===== config.mk =====
export PLATFORM = ihp-sg13g2
export DESIGN_NAME = axis_frame_arb
export DESIGN_NICKNAME = d
export VERILOG_FILES = /design/src/rtl/axis_frame_arb.sv
export SDC_FILE = /design/constraint.sdc
export NUM_CORES = 1
export LEC_CHECK = 0
export BUFFER_PORTS_ARGS = -buffer_cell sg13g2_buf_2
export CORE_ASPECT_RATIO = 0.8
export CORE_MARGIN = 24
export CORE_UTILIZATION = 45
export DETAILED_ROUTE_END_ITERATION = 10
export PLACE_DENSITY = 0.78
export SYNTH_ARGS = -nofsm -noshare
export SYNTH_HDL_FRONTEND = slang
export SYNTH_SLANG_ARGS = --single-unit

===== constraint.sdc =====
create_clock -name clk -period 5.9 [get_ports clk]
set_input_delay 0.59 -clock clk [delete_from_list [all_inputs] [get_ports clk]]
set_output_delay 0.59 -clock clk [all_outputs]
set_load 0.01 [all_outputs]

===== src/rtl/axis_frame_arb.sv =====
// axis_frame_arb: two-port AXI-Stream frame arbiter with frame locking.
// A grant is held from the first beat of a frame until its tlast beat, so the
// beats of one frame are never interleaved with the other port. When both ports
// are waiting, the port that did not send the last frame is served first.
// The output is a single register stage; each grant costs one bubble cycle.
// Optional build macro: AXIS_FRAME_ARB_DROP_LAST_EN. When it is defined, the
// tlast beat of each frame is consumed (it ends the lock and counts the frame)
// but is not forwarded, so m_axis_tlast stays 0.
module axis_frame_arb #(
   parameter int DATA_WIDTH = 64,
   parameter int CNT_WIDTH  = 16
) (
   input  logic                  clk,
   input  logic                  rst,
   input  logic                  arb_en,
   input  logic [DATA_WIDTH-1:0] s0_axis_tdata,
   input  logic                  s0_axis_tlast,
   input  logic                  s0_axis_tvalid,
   output logic                  s0_axis_tready,
   input  logic [DATA_WIDTH-1:0] s1_axis_tdata,
   input  logic                  s1_axis_tlast,
   input  logic                  s1_axis_tvalid,
   output logic                  s1_axis_tready,
   input  logic                  m_axis_tready,
   output logic [DATA_WIDTH-1:0] m_axis_tdata,
   output logic                  m_axis_tlast,
   output logic                  m_axis_tvalid,
   output logic [1:0]            grant,
   output logic [CNT_WIDTH-1:0]  frame_cnt0,
   output logic [CNT_WIDTH-1:0]  frame_cnt1
);

   typedef enum logic [1:0] {IDLE, LOCK0, LOCK1} state_t;

   state_t                r_state;
   logic [1:0]            r_grant;
   logic                  r_prio;       // 0: port 0 wins a tie, 1: port 1 wins
   logic [CNT_WIDTH-1:0]  r_cnt0;
   logic [CNT_WIDTH-1:0]  r_cnt1;
   logic [DATA_WIDTH-1:0] r_m_tdata;
   logic                  r_m_tlast;
   logic                  r_m_tvalid;

   logic                  w_out_free;
   logic                  w_acc0;
   logic                  w_acc1;
   logic                  w_accept;
   logic [DATA_WIDTH-1:0] w_acc_data;
   logic                  w_acc_last;
   logic                  w_load;

   // The output register can take a new beat when empty or being drained now.
   assign w_out_free     = !r_m_tvalid || m_axis_tready;
   assign s0_axis_tready = (r_state == LOCK0) && w_out_free;
   assign s1_axis_tready = (r_state == LOCK1) && w_out_free;

   assign w_acc0     = s0_axis_tvalid && s0_axis_tready;
   assign w_acc1     = s1_axis_tvalid && s1_axis_tready;
   assign w_accept   = w_acc0 || w_acc1;
   assign w_acc_data = w_acc1 ? s1_axis_tdata : s0_axis_tdata;
   assign w_acc_last = w_acc1 ? s1_axis_tlast : s0_axis_tlast;

`ifdef AXIS_FRAME_ARB_DROP_LAST_EN
   // The closing beat is swallowed; only the body of the frame reaches the output.
   assign w_load = w_accept && !w_acc_last;
`else
   assign w_load = w_accept;
`endif

   // Arbitration FSM: grant, tie-break pointer and per-port completed-frame counters.
   always_ff @(posedge clk or posedge rst) begin
      if (rst) begin
         r_state <= IDLE;
         r_grant <= 2'b00;
         r_prio  <= 1'b0;
         r_cnt0  <= '0;
         r_cnt1  <= '0;
      end else begin
         case (r_state)
            IDLE: begin
               if (arb_en && s0_axis_tvalid && (!s1_axis_tvalid || !r_prio)) begin
                  r_state <= LOCK0;
                  r_grant <= 2'b01;
               end else if (arb_en && s1_axis_tvalid) begin
                  r_state <= LOCK1;
                  r_grant <= 2'b10;
               end
            end
            LOCK0: begin
               if (w_acc0 && s0_axis_tlast) begin
                  r_state <= IDLE;
                  r_grant <= 2'b00;
                  r_prio  <= 1'b1;
                  r_cnt0  <= r_cnt0 + 1'b1;
               end
            end
            LOCK1: begin
               if (w_acc1 && s1_axis_tlast) begin
                  r_state <= IDLE;
                  r_grant <= 2'b00;
                  r_prio  <= 1'b0;
                  r_cnt1  <= r_cnt1 + 1'b1;
               end
            end
            default: begin
               r_state <= IDLE;
               r_grant <= 2'b00;
            end
         endcase
      end
   end

   // Output register: load on an accepted beat, otherwise empty once drained.
   always_ff @(posedge clk or posedge rst) begin
      if (rst) begin
         r_m_tdata  <= '0;
         r_m_tlast  <= 1'b0;
         r_m_tvalid <= 1'b0;
      end else if (w_load) begin
         r_m_tdata  <= w_acc_data;
`ifdef AXIS_FRAME_ARB_DROP_LAST_EN
         r_m_tlast  <= 1'b0;
`else
         r_m_tlast  <= w_acc_last;
`endif
         r_m_tvalid <= 1'b1;
      end else if (m_axis_tready) begin
         r_m_tvalid <= 1'b0;
      end
   end

   assign m_axis_tdata  = r_m_tdata;
   assign m_axis_tlast  = r_m_tlast;
   assign m_axis_tvalid = r_m_tvalid;
   assign grant         = r_grant;
   assign frame_cnt0    = r_cnt0;
   assign frame_cnt1    = r_cnt1;

endmodule


Word-level counts from Yosys, hierarchy flattened
Index checks and enable logic that the tools add are counted.
{ "word_totals": {"memories": 0, "out_inout_bits": 102, "rom_bits": 0, "register_bits": 101, "latch_bits": 0, "mem_bits_rw": 0} }
{ "classes": {"reduce_logical": 22, "n_eq_ne": 5, "mul": 0, "add_sub_neg": 2, "n_bitwise": 0, "shift": 0, "div": 0, "n_mux": 12, "magnitude_cmp": 0} }
{ "op_table": {"columns": ["cell", "count"], "rows": [
  ["$mux W64", 1],
  ["$add A16 B1 Y16 const B", 2],
  ["$logic_and A1 B1 Y1", 9],
  ["$mux W2", 4],
  ["$pmux W2 S3", 1],
  ["$reduce_and A3 Y1", 2],
  ["$mux W1", 5],
  ["$ne A2 B1 Y1 const B", 2],
  ["$reduce_and A2 Y1", 2],
  ["$reduce_bool A2 Y1", 2],
  ["$logic_not A1 Y1", 3],
  ["$logic_or A1 B1 Y1", 3],
  ["$ne A3 B3 Y1 const B", 1],
  ["$eq A2 B1 Y1 const B", 1],
  ["$eq A2 B2 Y1 const B", 1],
  ["$logic_not A2 Y1", 1],
  ["$pmux W1 S2", 1]
]} }

Longest topological paths before layout
Gate-level depths: netlist of run 1.
{ "depth": {"ltp_word": 7, "mapped_depth": 8} }

Worst setup path before layout of run 1
Ideal clock, no wire load.
{ "synth_path": {"path_kind": "input to output", "startpoint": "input m_axis_tready", "endpoint": "output s0_axis_tready", "slack_ns": 4.470, "stages": 3, "t_required_ns": 5.310, "n_path_buf": 1, "arrival_time_ns": 0.840, "cell_sequence": "nand2b_1 -> buf_2 -> and2_1"} }
{ "synth_via": {"elab_chain_cells": 2} }
{ "synth_rtl": {"columns": ["element", "line", "text"], "rows": [
  ["start, declared", "24", "input logic m_axis_tready,"],
  ["$logic_or A1 B1 Y1", "53", "assign w_out_free = !r_m_tvalid || m_axis_tready;"],
  ["$logic_and A1 B1 Y1", "54", "assign s0_axis_tready = (r_state == LOCK0) && w_out_free;"],
  ["end, declared", "19", "output logic s0_axis_tready,"]
]} }
No other way between the ends.

Worst setup path in the final report of run 1
{ "layout_path": {"startpoint": "input s1_axis_tvalid", "endpoint": "register r_m_tdata[45], in the netlist m_axis_tdata[45]"} }
{ "layout_via": {"elab_chain_cells": 2, "elab_cells_between_ends": 3, "cone_classes": "1 x mux; 2 x reduce/logical"} }
{ "layout_rtl": {"columns": ["element", "line", "text"], "rows": [
  ["start, declared", "22", "input logic s1_axis_tvalid,"],
  ["$logic_and A1 B1 Y1 (*)", "58", "assign w_acc1 = s1_axis_tvalid && s1_axis_tready;"],
  ["$mux W64 or $logic_or A1 B1 Y1 (tied branches)", "60, 59", null],
  ["end signal, assigned", "120", "r_m_tdata <= w_acc_data;"],
  ["end, declared", "40", "logic [DATA_WIDTH-1:0] r_m_tdata;"]
]} }
Every way passes the cells marked *; elsewhere a longest branch is shown, timed or not.
A chain may end at the register's enable or synchronous reset.

==> metrics.yaml, run 1 <==
cells_and_area:
  finalInstanceArea_sq_mm: 0.01164
  syn_to_final_growth_pct: 34.53
  n_antenna_cell: 0
  seqCellArea_sq_mm: 0.004948
  nets: 916
  drive_gt1_frac: 0.3257
  multi_input_area_sq_mm: 0.002956
  fillCellCount: 916
sta:
  fin_setup_tns_ns: 0
  drv_slew: 0
  relSlewSlack: 0.7897
  setup_viol: 0
  fin_crit_sh: 0.3291
  fmax_mhz: 515.1
  rsz0062_at_grt: "false"
  fin_worst_skew_ns: 0.003207
  min_period_ns: 1.941
  tightestPinTransition_ns: 0.5274
  final_hold_viol_count: 0
  drv_fanout: 1
min_path:
  worstHoldStart: "frame_cnt1[15]"
  min_path_type: "reg -> reg"
  hold_end: "frame_cnt1[15]"
  whs_path_depth: 1
pwr:
  leakagePower_nw: 540.8
  powerDensity_mw_per_mm2: 228.8
  vdd_drop_max_uv: 2446
  finalPower_w: 0.002664
critical_path:
  startpoint_type: "input pin"
  rr_worst_depth: 8
  cp-end-kind: "flop"
  criticalPathCategory: "in -> reg"
  r2r_setup_slack_ns: 4.01
  r2r-end: "m_axis_tdata[45]"
  crit_required_ns: 6.06
  cp_data_arrival_time_ns: 2.10
  crit_start: "s1_axis_tvalid"
  crit_fanout: 8
  r2r-start: "grant[1]"
drt:
  drt_wl_total_microns: 23630
  firstDrtPassIters: 4
  routed-wl-metal4_microns: 452
  wl_metal3_microns: 10820
  via_per_inst: 5.830
  wl_metal2_microns: 12350
  vias: 4600
  ant_nets: 0
  route.detailed.drc: 0
  wl_per_cell_microns: 29.94
  drt_iter0_drc: 267
floorplanning:
  ios: 238
  die_height_microns: 172.0
  placementRows: 32
  coreArea_sq_mm: 0.01875
  die_area_sq_mm: 0.03493
  tap_cells: 0
  die_w_microns: 203.1
  start_util: 0.4615
synthesis:
  synth_area_per_cell_sq_um: 17.24
  syn_nets: 638
  synthTopCellsByArea: "dfrbpq_1 (57%), a22oi_1 (8.3%), a21oi_1 (6.7%), nand2_1 (6.0%), xnor2_1 (5.0%)"
  ys_ff_latch: 101
  syn-instance-count: 502
  synth_top_cell_area_share: 0.5719
  synth.most_common_cell: "dfrbpq_1"
  synth_largest_area_cell: "dfrbpq_1"
  syn_area_sq_mm: 0.008655
  yosysSeqAreaShare: 0.5719
  ys_types: 24
  synth_warnings: 1
  synthFlopType: "dfrbpq_1"
  synthTopCellsByCount: "dfrbpq_1 (101), nand2_1 (71), a22oi_1 (66), inv_1 (66), a21oi_1 (64)"
clock_tree:
  post-cts-setup-buffer-count: 0
  cts_tree: "done"
  clk_pin_slew_ns: 0.03
  cts-htree-levels: 4
  cts_buffers: 17
  cts-resized-gates: 0
  clock_path_buffers: 2
  hold_buffers: 0
  cts_sinks: 101
  clock_latency_ns: 0.29
  cts_root_buf: "buf_8"
placement:
  place_congestion: 0.6292
  dp_hpwl_microns: 19670
  place_area_sq_mm: 0.01083
  portBuffers: 237
outcome:
  violations: "max-fanout violations"
  status: "finished with violations"
job:
  max_cap_viol_count: 0
global_route:
  grt_pass1_wl_microns: 34930
  grt_antenna_before_repair: 0
  grt_usage: 0.08952
  grt_overflow: 0
  grt_max_degree: 17
  grt_pass1_vias: 4825
==> cell usage in the layout (no fill, tap or decap) <==
cell type and n:
inv_1 77, nor3_2 1, nand3_1 19, buf_1 58, a22oi_1 66, xor2_1 2
nor2b_2 1, buf_16 16, and2_1 9, nor4_2 1, xnor2_1 30, buf_2 237
nor3_1 2, nand2_1 71, nor2_1 4, nor2b_1 3, and3_1 3, nand2b_1 3
buf_8 1, nand4_1 15, and4_1 4, nor4_1 1, a21oi_1 64, dfrbpq_1 101
==> cells by family after synthesis <==
logic type | share of synthesized area
and+or+nand+nor | 0.1378
AOI/OAI and AO/OA | 0.1499
buffers and inverters | 0.08682
DFF | 0.5719
xor gates and xnor gates | 0.05368
==> stage by stage <==
stage | utilization | cells | setup slack, ns | hold slack (ns)
final | 0.6208 | 789 | 3.959 | 0.2796
after global routing | 0.6208 | 789 | 3.779 | 0.2867
after CTS | 0.6208 | 789 | 3.944 | 0.2819
after detailed placement | 0.5777 | 761 | 3.631 | 0.2736
after global placement | 0.5777 | 761 | 3.755 | 0.2701
after floorplan | - | 502 | 3.364 | 0.2766
==> worst max path at each step <==
| stage | end | slack (ns) | cells past startpoint |
|---|---|---|---|
| floorplan | frame_cnt0[0] | 3.36 | 1 |
| global placement | m_axis_tdata[32] | 3.75 | 9 |
| detailed placement | m_axis_tdata[61] | 3.63 | 9 |
| CTS | m_axis_tdata[61] | 3.94 | 9 |
| global route | m_axis_tdata[61] | 3.78 | 9 |
| finish | m_axis_tdata[45] | 3.96 | 9 |
==> final cells by class <==
type,count,area share
multi-input combinational,299,0.2539
clock inverter,11,0.005143
clock buffer,17,0.06436
sequential,101,0.4250
inverter,66,0.03086
timing repair buffer,295,0.2208
==> state kept, by name, indices dropped and copies added (netlist names) <==
| register | flops |
|---|---|
| frame_cnt1 | 16 |
| m_axis_tdata | 64 |
| m_axis_tvalid | 1 |
| r_prio | 1 |
| m_axis_tlast | 1 |
| grant | 2 |
| frame_cnt0 | 16 |
==> per-layer routing <==
metal	up-vias	track usage	share of wire
Metal5	-	0	0
Metal2	2158	0.2195	0.52
Metal3	95	0.1475	0.46
Metal4	0	0	0.019
Metal1	2347	-	-
==> power breakdown <==
| group | internal [W] | total, W | switching (W) |
|---|---|---|---|
| clock | 0.000411 | 0.000615 | 0.000203 |
| combinational | 0.000294 | 0.000664 | 0.000370 |
| sequential | 0.00129 | 0.00138 | 0.0000972 |
==> critical path: stages <==
cell and delay, ns:
buf_2 0.07, inv_1 0.06, nor3_1 0.44, buf_1 0.26, buf_1 0.19, buf_1 0.18
buf_1 0.16, a21oi_1 0.06, a22oi_1 0.09
Power figures use the tool's default switching activity.
==> inputs of run 2 (changes only) <==
--- a/config.mk
+++ b/config.mk
@@ -5,6 +5,7 @@
 export SDC_FILE = /design/constraint.sdc
 export NUM_CORES = 1
 export LEC_CHECK = 0
+export ABC_AREA = 1
 export BUFFER_PORTS_ARGS = -buffer_cell sg13g2_buf_2
 export CORE_ASPECT_RATIO = 0.8
 export CORE_MARGIN = 24
==> constraint.sdc (replaced) <==
create_clock -name clk -period 1.8 [get_ports clk]
set_input_delay 0.18 -clock clk [delete_from_list [all_inputs] [get_ports clk]]
set_output_delay 0.18 -clock clk [all_outputs]
set_load 0.01 [all_outputs]
==> run 2 against run 1 <==
Net effect: the flow still finishes with violations (max-fanout violations); critical path depth unchanged; final cell count increased by 2.0%; sequential share of layout area decreased by 0.13 points; via count decreased by 0.46%; combinational power increased to 3.5 times the previous value; sequential power increased to 3.3 times the previous value; core utilization increased by 0.57 points; synthesized area decreased by 0.86%; worst hold slack got worse by 0.21 ns; highest routed layer unchanged.
==> metrics.yaml, run 2 <==
outcome:
  status: "finished with violations"
  violations: "max-fanout violations"
clock_tree:
  cts_root_buf: "buf_8"
  post-cts-setup-buffer-count: 0  # unchanged
  clock_latency_ns: 0.30  # about the same
  cts-htree-levels: 4  # unchanged
  hold_buffers: 0  # unchanged
  cts_buffers: 17  # unchanged
  cts_tree: "done"
  cts_sinks: 101  # unchanged
  cts-resized-gates: 0  # unchanged
  clk_pin_slew_ns: 0.03  # about the same
  clock_path_buffers: 2  # unchanged
floorplanning:
  die_height_microns: 171.5  # -0.31%
  die_w_microns: 202.4  # -0.33%
  placementRows: 32  # unchanged
  die_area_sq_mm: 0.03471  # -0.64%
  tap_cells: 0  # unchanged
  coreArea_sq_mm: 0.01864  # -0.62%
  ios: 238  # unchanged
  start_util: 0.4604  # -0.001116
drt:
  drt_wl_total_microns: 24380  # +3.2%
  route.detailed.drc: 0  # unchanged
  firstDrtPassIters: 4  # unchanged
  drt_iter0_drc: 237  # -11%
  ant_nets: 0  # unchanged
  wl_per_cell_microns: 30.28  # +1.1%
  via_per_inst: 5.688  # -2.4%
  vias: 4579  # -0.46%
cells_and_area:
  utilization: 0.6266  # +0.005718
  fillCellCount: 956  # +4.4%
  final_cell_mix: "buf_2 (241), o21ai_1 (128), dfrbpq_1 (101)"
  drive_gt1_frac: 0.3478  # +0.02210
  n_antenna_cell: 0  # unchanged
  syn_to_final_growth_pct: 36.10
  largest_reg_flops: 64  # unchanged
  final_common_cell: "buf_2"
  nets: 932  # +1.7%
critical_path:
  slowest_delay_ns: 0.22  # -0.22 ns
  crit_required_ns: 1.96  # -4.10 ns
  crit_chain: "inv_1 > nor3_2 > nand2_1 > inv_1 > buf_1 > buf_1 > buf_1 > nor2_1 > o21ai_1"
  crit_top_cell: "buf_1"
  cp_data_arrival_time_ns: 1.71  # -0.39 ns
  cp.buffers_inverters: 5  # -1
  cp_slowest_cell: "dfrbpq_1"
  crit_family: "buffers and inverters"
  cp-end-kind: "flop"
  crit_fanout: 8  # unchanged
  criticalPathCategory: "reg -> reg"
  startpoint_type: "flop"
global_route:
  grt_overflow: 0  # unchanged
  grt_pass1_wl_microns: 36040  # +3.2%
  grt_antenna_before_repair: 0  # unchanged
  grt_max_degree: 17  # unchanged
  grt_pass1_vias: 4861  # +0.75%
  grt_usage: 0.09344  # +0.003917
pwr:
  powerDensity_mw_per_mm2: 754.2  # +230%
  leakagePower_nw: 519.1  # -4.0%
  vdd_drop_max_uv: 8550  # +250%
placement:
  portBuffers: 237  # unchanged
  place_congestion: 0.6291  # about the same
  dp_hpwl_microns: 20390  # +3.7%
synthesis:
  synth_area_per_cell_sq_um: 16.79  # -2.6%
  synth.most_common_cell: "o21ai_1"
  synthFlopType: "dfrbpq_1"
  synth_warnings: 1  # unchanged
  syn_area_sq_mm: 0.008580  # -0.86%
  synthTopCellsByCount: "o21ai_1 (128), dfrbpq_1 (101), nand2_1 (79), nor2_1 (71)"
  ys_ff_latch: 101  # unchanged
  ys_types: 25  # +4.2%
  synthTopCellsByArea: "dfrbpq_1 (58%), o21ai_1 (14%), nand2_1 (6.7%), nor2_1 (6.0%), xnor2_1 (3.4%)"
  synth_largest_area_cell: "dfrbpq_1"
  synth_top_cell_area_share: 0.5767  # +0.004794
  syn_nets: 647  # +1.4%
  syn-instance-count: 511  # +1.8%
  yosysSeqAreaShare: 0.5767  # +0.004794
sta:
  final_hold_viol_count: 0  # unchanged
  drv_fanout: 1  # unchanged
  fin_setup_tns_ns: 0  # unchanged
  relSlewSlack: 0.8956  # +0.1059
  rsz0062_at_grt: "false"
  drv_slew: 0  # unchanged
  min_period_ns: 1.551
  tightestPinTransition_ns: 0.2619  # -0.2655 ns
  fin_worst_skew_ns: 0.009134  # +0.005927 ns
  fin_crit_sh: 0.8618
  setup_viol: 0  # unchanged
  fmax_mhz: 644.6
job:
  max_cap_viol_count: 0  # unchanged
min_path:
  min_path_type: "in -> reg"
[run 2: changes by cell type after synthesis, sizes merged, moves of 9 or more]
cell	before	now
a22oi	66	1
a21oi	64	7
nor2b	4	13
nor2	4	72
xnor2	30	20
o21ai	0	128
nand4	15	5
nand2	71	85
inv	66	22
[run 2: metal layers]
| metal | vias up | part of all wire | routed length [microns] | GRT usage |
|---|---|---|---|---|
| Metal5 | - | 0 | 0 | 0 |
| Metal4 | 0 | 0.032 | 775 | 0.004170 |
| Metal3 | 125 | 0.46 | 11310 | 0.1511 |
| Metal2 | 2112 | 0.50 | 12290 | 0.2287 |
| Metal1 | 2342 | - | - | - |
[run 2: kinds of logic (layout without fill, tap and decap cells)]
family	after synthesis	count (layout)	share of synthesized area
DFF	101	101	0.5767
xor gates and xnor gates	26	26	0.04398
and+or+nand+nor	195	195	0.1846
buffers and inverters	52	346	0.04927
AOI/OAI and AO/OA	137	137	0.1455
[run 2: worst reg2reg max path, stage delays in order (launching register included)]
cell	delay (ns)
dfrbpq_1	0.22
inv_1	0.08
nor3_2	0.13
nand2_1	0.13
inv_1	0.10
buf_1	0.18
buf_1	0.19
buf_1	0.21
nor2_1	0.07
o21ai_1	0.11
[run 2: report_power, final]
part	internal, W	total [W]	switching (W)
Combinational	0.000936	0.00230	0.00137
Sequential	0.00418	0.00449	0.000307
Clock	0.00135	0.00201	0.000665
Total	0.00647	0.00881	0.00234
[run 2: per-stage QoR]
stage | hold WS [ns] | instances | area, sq um | worst slack (ns) | power (W)
global route | 0.03411 | 805 | 11680 | 0.01654 | 0.009251
detailed placement | 0.2779 | 777 | 10870 | 0.2558 | 0.006822
finish | 0.06962 | 805 | 11680 | 0.2487 | 0.008807
global placement | 0.2736 | 777 | 10870 | 0.3862 | 0.006720
floorplan | 0.2854 | 511 | 8582 | 0.5289 | 0.005641
CTS | 0.04746 | 805 | 11680 | 0.2361 | 0.008852
[run 2: cell type report]
cell class / instances / area [sq um] / share of cell area
Timing Repair Buffer: 296 / 2586 / 0.2214
Multi-Input combinational cell: 358 / 3210 / 0.2749
Clock inverter: 11 / 59.88 / 0.005127
Clock buffer: 17 / 749.3 / 0.06417
Sequential cell: 101 / 4948 / 0.4237
Inverter: 22 / 125.2 / 0.01072
[run 2: worst paths after layout]
| path | from | endpoint | slack (ns) | depth (start not counted) |
|---|---|---|---|---|
| setup reg to reg | grant[1] | m_axis_tdata[52] | 0.25 | 9 |
| hold / removal | s0_axis_tdata[0] | m_axis_tdata[0] | 0.07 | 3 |
| max in group asynchronous | rst | m_axis_tdata[15] | 1.10 | 5 |
| setup / recovery | grant[1] | m_axis_tdata[52] | 0.25 | 9 |
| hold reg to reg | frame_cnt0[15] | frame_cnt0[15] | 0.28 | 1 |
| min in group asynchronous | rst | frame_cnt0[15] | 0.15 | 2 |
